<file path="src/rtl/control_unit_legv8.sv">
// LEGv8 instruction decoder: turns accepted instructions into datapath control
// words, issuing ALU ops in one cycle and LDUR/STUR as an address/access pair.
module control_unit_legv8 #(
    parameter logic [4:0] SCRATCH_REG = 5'd7
) (
    input  logic        clock,
    input  logic        reset,
    input  logic [31:0] instr,
    input  logic        instr_valid,
    output logic        instr_ready,
    output logic [31:0] control_word,
    output logic [63:0] constant,
    output logic        illegal,
    output logic [15:0] retired
);

    typedef enum logic [1:0] {IDLE, ISSUE, MEM_ADDR, MEM_ACC} state_t;

    localparam logic [4:0] FS_AND = 5'b00000;
    localparam logic [4:0] FS_ORR = 5'b00100;
    localparam logic [4:0] FS_ADD = 5'b01000;
    localparam logic [4:0] FS_SUB = 5'b01001;
    localparam logic [4:0] XZR    = 5'd31;

    // Pack datapath control fields into the 32-bit word; C0 and [31:27] are unused.
    function automatic logic [31:0] make_word(
        input logic       ds,
        input logic       as_,
        input logic       mr,
        input logic       mw,
        input logic [4:0] fs,
        input logic       bs,
        input logic       rw,
        input logic [4:0] sb,
        input logic [4:0] sa,
        input logic [4:0] da
    );
        make_word = {5'b00000, ds, as_, mr, mw, 1'b0, fs, bs, rw, sb, sa, da};
    endfunction

    state_t      state_r;
    logic [4:0]  rt_r;
    logic        load_r;

    logic        is_alu_s;
    logic        is_mem_s;
    logic        is_load_s;
    logic        bs_s;
    logic [4:0]  fs_s;
    logic [4:0]  rd_s;
    logic [4:0]  rn_s;
    logic [4:0]  rm_s;
    logic        accept_s;
    logic [31:0] alu_word_s;
    logic [63:0] alu_const_s;
    logic [31:0] addr_word_s;
    logic [63:0] addr_const_s;
    logic [31:0] acc_word_s;

    assign rd_s        = instr[4:0];
    assign rn_s        = instr[9:5];
    assign rm_s        = instr[20:16];
    assign instr_ready = reset & (state_r != MEM_ADDR);
    assign accept_s    = instr_valid & instr_ready;

    // Opcode decode: R-type and D-type use 11 opcode bits, I-type uses 10.
    always_comb begin
        is_alu_s  = 1'b0;
        is_mem_s  = 1'b0;
        is_load_s = 1'b0;
        bs_s      = 1'b0;
        fs_s      = FS_AND;
        case (instr[31:21])
            11'b10001011000: begin is_alu_s = 1'b1; fs_s = FS_ADD; end
            11'b11001011000: begin is_alu_s = 1'b1; fs_s = FS_SUB; end
            11'b10001010000: begin is_alu_s = 1'b1; fs_s = FS_AND; end
            11'b10101010000: begin is_alu_s = 1'b1; fs_s = FS_ORR; end
            11'b11111000010: begin is_mem_s = 1'b1; is_load_s = 1'b1; end
            11'b11111000000: begin is_mem_s = 1'b1; end
            default: begin
                case (instr[31:22])
                    10'b1001000100: begin is_alu_s = 1'b1; bs_s = 1'b1; fs_s = FS_ADD; end
                    10'b1101000100: begin is_alu_s = 1'b1; bs_s = 1'b1; fs_s = FS_SUB; end
                    10'b1001001000: begin is_alu_s = 1'b1; bs_s = 1'b1; fs_s = FS_AND; end
                    10'b1011001000: begin is_alu_s = 1'b1; bs_s = 1'b1; fs_s = FS_ORR; end
                    default:        begin is_alu_s = 1'b0; end
                endcase
            end
        endcase
    end

    // Candidate words for each issue slot; writes to XZR are suppressed via RW.
    always_comb begin
        alu_word_s   = make_word(1'b0, 1'b0, 1'b0, 1'b0, fs_s, bs_s, (rd_s != XZR),
                                 bs_s ? 5'd0 : rm_s, rn_s, rd_s);
        alu_const_s  = bs_s ? {52'd0, instr[21:10]} : 64'd0;
        addr_word_s  = make_word(1'b0, 1'b0, 1'b0, 1'b0, FS_ADD, 1'b1, 1'b1,
                                 5'd0, rn_s, SCRATCH_REG);
        addr_const_s = {{55{instr[20]}}, instr[20:12]};
        if (load_r) begin
            acc_word_s = make_word(1'b1, 1'b1, 1'b1, 1'b0, FS_AND, 1'b0, (rt_r != XZR),
                                   5'd0, SCRATCH_REG, rt_r);
        end else begin
            acc_word_s = make_word(1'b0, 1'b1, 1'b0, 1'b1, FS_AND, 1'b0, 1'b0,
                                   rt_r, SCRATCH_REG, 5'd0);
        end
    end

    // Issue FSM with registered control word, constant, sticky illegal and retire count.
    always_ff @(posedge clock or negedge reset) begin
        if (!reset) begin
            state_r      <= IDLE;
            control_word <= 32'd0;
            constant     <= 64'd0;
            illegal      <= 1'b0;
            retired      <= 16'd0;
            rt_r         <= 5'd0;
            load_r       <= 1'b0;
        end else begin
            case (state_r)
                IDLE, ISSUE, MEM_ACC: begin
                    if (!accept_s) begin
                        state_r      <= IDLE;
                        control_word <= 32'd0;
                        constant     <= 64'd0;
                    end else if (is_mem_s) begin
                        state_r      <= MEM_ADDR;
                        control_word <= addr_word_s;
                        constant     <= addr_const_s;
                        rt_r         <= rd_s;
                        load_r       <= is_load_s;
                    end else if (is_alu_s) begin
                        state_r      <= ISSUE;
                        control_word <= alu_word_s;
                        constant     <= alu_const_s;
                        retired      <= retired + 16'd1;
                    end else begin
                        state_r      <= ISSUE;
                        control_word <= 32'd0;
                        constant     <= 64'd0;
                        illegal      <= 1'b1;
                    end
                end
                MEM_ADDR: begin
                    state_r      <= MEM_ACC;
                    control_word <= acc_word_s;
                    constant     <= 64'd0;
                    retired      <= retired + 16'd1;
                end
                default: begin
                    state_r      <= IDLE;
                    control_word <= 32'd0;
                    constant     <= 64'd0;
                end
            endcase
        end
    end

endmodule

</file>
<file path="config.mk">
export PLATFORM = asap7
export DESIGN_NAME = control_unit_legv8
export DESIGN_NICKNAME = d
export VERILOG_FILES = /design/src/rtl/control_unit_legv8.sv
export SDC_FILE = /design/constraint.sdc
export NUM_CORES = 1
export LEC_CHECK = 0
export ABC_CLOCK_PERIOD_IN_PS = 649
export BUFFER_PORTS_ARGS = -buffer_cell BUFx2_ASAP7_75t_R
export CAP_MARGIN = 20
export CORE_ASPECT_RATIO = 0.5
export CORE_MARGIN = 3
export CORE_UTILIZATION = 50
export CORNER = WC
export CTS_CLUSTER_SIZE = 16
export DETAILED_ROUTE_END_ITERATION = 16
export GPL_TIMING_DRIVEN = 0
export PLACE_DENSITY = 0.82
export SLEW_MARGIN = 10
export SYNTH_ARGS = -nofsm -noshare
export SYNTH_HDL_FRONTEND = slang
export SYNTH_SLANG_ARGS = --single-unit
</file>
<file path="constraint.sdc">
# times in ps, capacitances in fF
create_clock -name clock -period 649 [get_ports clock]
set_input_delay 32.45 -clock clock [delete_from_list [all_inputs] [get_ports clock]]
set_output_delay 32.45 -clock clock [all_outputs]
set_load 10 [all_outputs]
</file>
## After elaboration in Yosys (flattened, before gate mapping)

Index checks and enable logic that the tools add are counted.

- Logic and storage cells: 66
- Register bits after elaboration: 121
- Input port bits: 35
- Output and inout bits: 114

- Bitwise gates (word level): 4
- Eq/ne operators: 19
- Mux-type cells: 25
- $add $sub $neg: 1
- Reduce and logical (&&, ||, !) cells: 10

Operators with widths:

| cell | count |
|---|---|
| $mux 64 | 2 |
| $pmux 64 s2 | 1 |
| $eq 11x11->1 const B | 6 |
| $mux 22 | 3 |
| $pmux 32 s2 | 1 |
| $mux 16 | 3 |
| $eq 10x10->1 const B | 4 |
| $pmux 16 s2 | 1 |
| $mux 27 | 1 |
| $mux 12 | 2 |
| $add 16x1->16 const B | 1 |
| $pmux 4 s4 | 1 |
| $pmux 4 s3 | 1 |
| $ne 5x5->1 const B | 2 |
| $ne 2x2->1 const B | 4 |
| $reduce_or 4->1 | 2 |
| $reduce_and 3->1 | 2 |
| $reduce_or 3->1 | 2 |
| $reduce_or 6->1 | 1 |
| $mux 5 | 1 |
| $eq 2x2->1 const B | 2 |
| $mux 1 | 4 |
| $mux 2 | 2 |
| $pmux 2 s2 | 1 |
| 7 further kinds | 9 |

## Depth between registers and ports, before layout

- Word-level depth: 9
- Depth in mapped cells: 8
- Mapped depth without buffers: 7

## Worst setup path before layout

OpenSTA, ideal clock, no wires.

- Path type: register -> register
- Start point: register retired[0]
- End point: register retired[15]
- Path slack: 100.3 ps
- Path buffers: 0
- Data required time: 607.1 ps
- Period minus slack after synthesis: 548.7 ps
- Setup time: 41.9 ps
- Cell stages (with the launch flop): 7
- Arrival: 506.8 ps
- Cells stage by stage: DFFASRHQNx1 -> OR4x2 -> OR4x2 -> OR5x1 -> OR4x1 -> OR3x1 -> XNOR2x1

- Longest elaborated chain between the ends: 5

Ends and longest elaborated chain:

| what | RTL line | source |
|---|---|---|
| from (decl) | 14 | `output logic [15:0] retired` |
| from (signal assigned) | 136 | `retired <= retired + 16'd1;` |
| from (signal assigned) | 148 | `retired <= retired + 16'd1;` |
| $add 16x1->16 * | 136, 148 |  |
| $mux 16 | 132 | `end else if (is_alu_s) begin` |
| $mux 16 | 126 | `end else if (is_mem_s) begin` |
| $mux 16 | 122 | `if (!accept_s) begin` |
| $pmux 16 s2 * | 120 | `case (state_r)` |

Every way passes the cells marked *; elsewhere a longest branch is shown, timed or not. The select of a mux whose other input is x is not followed.
A chain may end at the register's enable or synchronous reset.

## Worst setup path in the final report

Ends and elaborated chain as after synthesis.

==> flow_metrics.py <==
metrics = {
    "synthesis": {
        "ys_ff_latch": 61,
        "synth_top_cell_area_share_pct": 50.3,
        "yosysWarnings": 1,
        "yosys.area.top_type": "DFFASRHQNx1",
        "synth-seq-area-share_pct": 50.3,
        "synth.area.top_cells": "DFFASRHQNx1 (50%), BUFx2 (13%), INVx1 (6.7%)",
        "syn_area_per_cell_um2": 0.133,
        "netlist_area_um2": 45.9,
        "synth_cell_types": 28,
        "synth_cells": 346,
    },
    "place": {
        "hpwl_um": 1120,
        "place_inst": 604,
        "place_congestion": 0.525,
        "io_buffers": 140,
    },
    "setup_path": {
        "crit_start": "retired[0]",
        "worstReg2RegEnd": "retired[15]",
        "crit_fanout": 5,
        "critical_path_class": "flop to flop",
        "r2r_cells": 6,
        "rrSetupSlack_ps": 84,
        "worstSetupEndpointType": "flop",
        "rr_startpoint": "retired[0]",
        "worstPathRequired_ps": 708,
        "startpoint_type": "flop",
        "endpoint": "retired[15]",
        "crit_arrival_ps": 624,
    },
    "clock_tree": {
        "numCtsBuffers": 9,
        "post_cts_resize_count": 0,
        "cts_max_level": 3,
        "cts_root_buf": "BUFx4",
        "clock-sinks": 61,
        "clkTransAtPathRegs_ps": 29,
        "clockBufferDepth": 2,
        "clock_latency_ps": 89,
        "tritoncts": "done",
    },
    "route": {
        "vias": 3836,
        "first_iter_violations": 80,
        "drt_first_pass_iters": 3,
        "routed_wl_um": 1350,
        "drc": 0,
        "wl_per_cell_um": 2.04,
        "avgViaCountPerCell": 5.82,
        "ant_nets": 0,
    },
    "global_routing": {
        "grt_use_total_pct": 6.37,
        "grt_pass1_vias": 3492,
        "grt_max_degree": 30,
        "grt_pass1_wl_um": 1970,
        "grt_remaining_overflow": 0,
    },
    "die": {
        "die_y_um": 12.8,
        "dieWidth_um": 19.6,
        "rows": 24,
        "ios": 149,
        "start_util_pct": 52.5,
        "fp.coreArea_um2": 87.5,
        "dieArea_um2": 250,
    },
    "sta": {
        "max_freq_ghz": 1.77,
        "totalNegativeSetupSlack_ps": 0,
        "fin_crit_sh_pct": 87.1,
        "period_needed_ps": 565,
        "grt_setup_unrepaired": "false",
        "hold_viol": 0,
        "slew_violations": 0,
        "holdWs_ps": 3.15,
        "setup_viol": 0,
        "worst_slew_pin_slew_ps": 113,
        "skew_ps": 5.28,
        "max_slew_margin_pct": 64.7,
    },
    "worst_hold_path": {
        "hold_path_class": "input port to flop",
    },
    "run": {
        "cap_violations": 0,
    },
    "pwr": {
        "pwr-share-clk_pct": 46.7,
        "sequentialPowerShare_pct": 37.7,
        "p_leak_nw": 924,
        "vdd.ir_drop.worst_uv": 791,
        "power.total_uw": 144,
        "p_sw_uw": 42.7,
        "p_per_area_nw_per_um2": 2180,
        "power.internal_uw": 101,
        "switching_share_pct": 29.6,
        "p_comb_share_pct": 15.6,
    },
    "run_status": {
        "status": "complete, no violations",
    },
    "final_layout": {
        "drive_above_1_share_pct": 52.7,
        "fin_nets": 642,
        "area_growth_pct": 43.9,
        "final_cell_count_no_fill": 659,
        "fill_cells": 463,
        "diodes": 0,
    },
}
## cell families (layout without fill, tap and decap cells)
group           after synthesis  in the layout  synth area share [%]
simple gates                 65             65                  13.2
compound gates               51             51                  12.0
flops                        61             61                  50.3
other cells                   2             69                 0.190
buf+inv                     156            354                  20.4
xor+xnor                     11             11                  3.87
## how the worst min path moves through the flow
stage | startpoint | endpoint | slack, ps | depth (start not counted)
final | instr[22] | load_r | 3 | 3
after CTS | instr[17] | control_word[11] | 0.2 | 3
after detailed placement | reset | retired[13] | 32 | 1
after global routing | instr[22] | load_r | 0.2 | 3
after floorplan | reset | constant[0] | 4 | 0
after global placement | instr[9] | control_word[9] | 60 | 2
## layout make-up
class	instances	area, um2	share of cell area [%]
inverters	70	3.08	4.65
repair buffers	183	14.0	21.2
clock buffers	15	1.79	2.71
multi-input cells	127	13.4	20.2
tie cells	69	3.02	4.57
well taps	48	1.40	2.12
plain buffers	86	6.31	9.55
flip-flops and latches	61	23.1	35.0
## cell usage in the layout (no fill, tap or decap), types with 9 or more instances in the layout
cell	Yosys	layout
INVx1	70	69
AND2x2	11	11
AO32x1	17	17
TIEHIx1	1	61
AO21x1	19	19
DFFASRHQNx1	61	61
AND3x1	14	14
BUFx2	85	266
XNOR2x2	10	10
BUFx4	0	9
## per-stage QoR
stage / utilization, % / setup slack (ps) / area (um2)
after floorplan: - / 100 / 48.9
after global placement: 69.1 / 39.3 / 60.5
after detailed placement: 70.2 / 88.9 / 61.4
after CTS: 75.1 / 87.5 / 65.7
after global routing: 75.6 / 74.6 / 66.1
final: 75.6 / 83.8 / 66.1
## routing by layer
layer | global-route usage, % | part of all wire, % | routed length, um
M7 | 0 | 0 | 0
M6 | 0 | 0 | 0
M5 | 3.56 | 8.8 | 119
M3 | 11.5 | 43 | 573
M4 | 4.57 | 16 | 216
M2 | 12.0 | 32 | 435
## flip-flops by register name, summed over array words and instances, names as in the netlist
signal,flops
control_word,23
retired,16
rt_r,5
load_r,1
illegal,1
constant,13
state_r,2
## cell usage after synthesis
library cell	number
AO32x1	17
BUFx2	85
NAND2x1	6
OR4x2	5
XNOR2x1	1
TIEHIx1	1
BUFx4f	1
NOR2x1	7
OR2x2	4
XNOR2x2	10
OA21x2	4
AND2x2	11
AO21x1	19
AO22x1	3
AND3x1	14
OAI21x1	5
OR5x2	1
AOI22x1	1
OA211x2	1
AND4x1	4
INVx1	70
AND5x1	1
DFFASRHQNx1	61
OR3x1	8
TIELOx1	1
OR4x1	2
AO31x2	1
OR5x1	2
## what timing repair did
item | CTS | global route
setup buffers | 0 | 0
hold buffers | 35 | 5
hold endpoints to repair | 60 | 7
## worst max-delay path, cell delays in order, from the launching register on
cell	delay, ps
DFFASRHQNx1	119
OR4x2	89
OR4x2	86
OR5x1	95
OR4x1	72
OR3x1	54
XNOR2x1	20
## power groups by stage
stage / clock network (mW) / logic, mW / registers [mW]
after floorplan: 0 / 0.0114 / 0.0558
after global placement: 0 / 0.0179 / 0.0559
after detailed placement: 0 / 0.0191 / 0.0559
after CTS: 0.0680 / 0.0219 / 0.0544
after global routing: 0.0707 / 0.0236 / 0.0544
final: 0.0674 / 0.0225 / 0.0544
No activity file was read; power rests on OpenSTA's default activity.
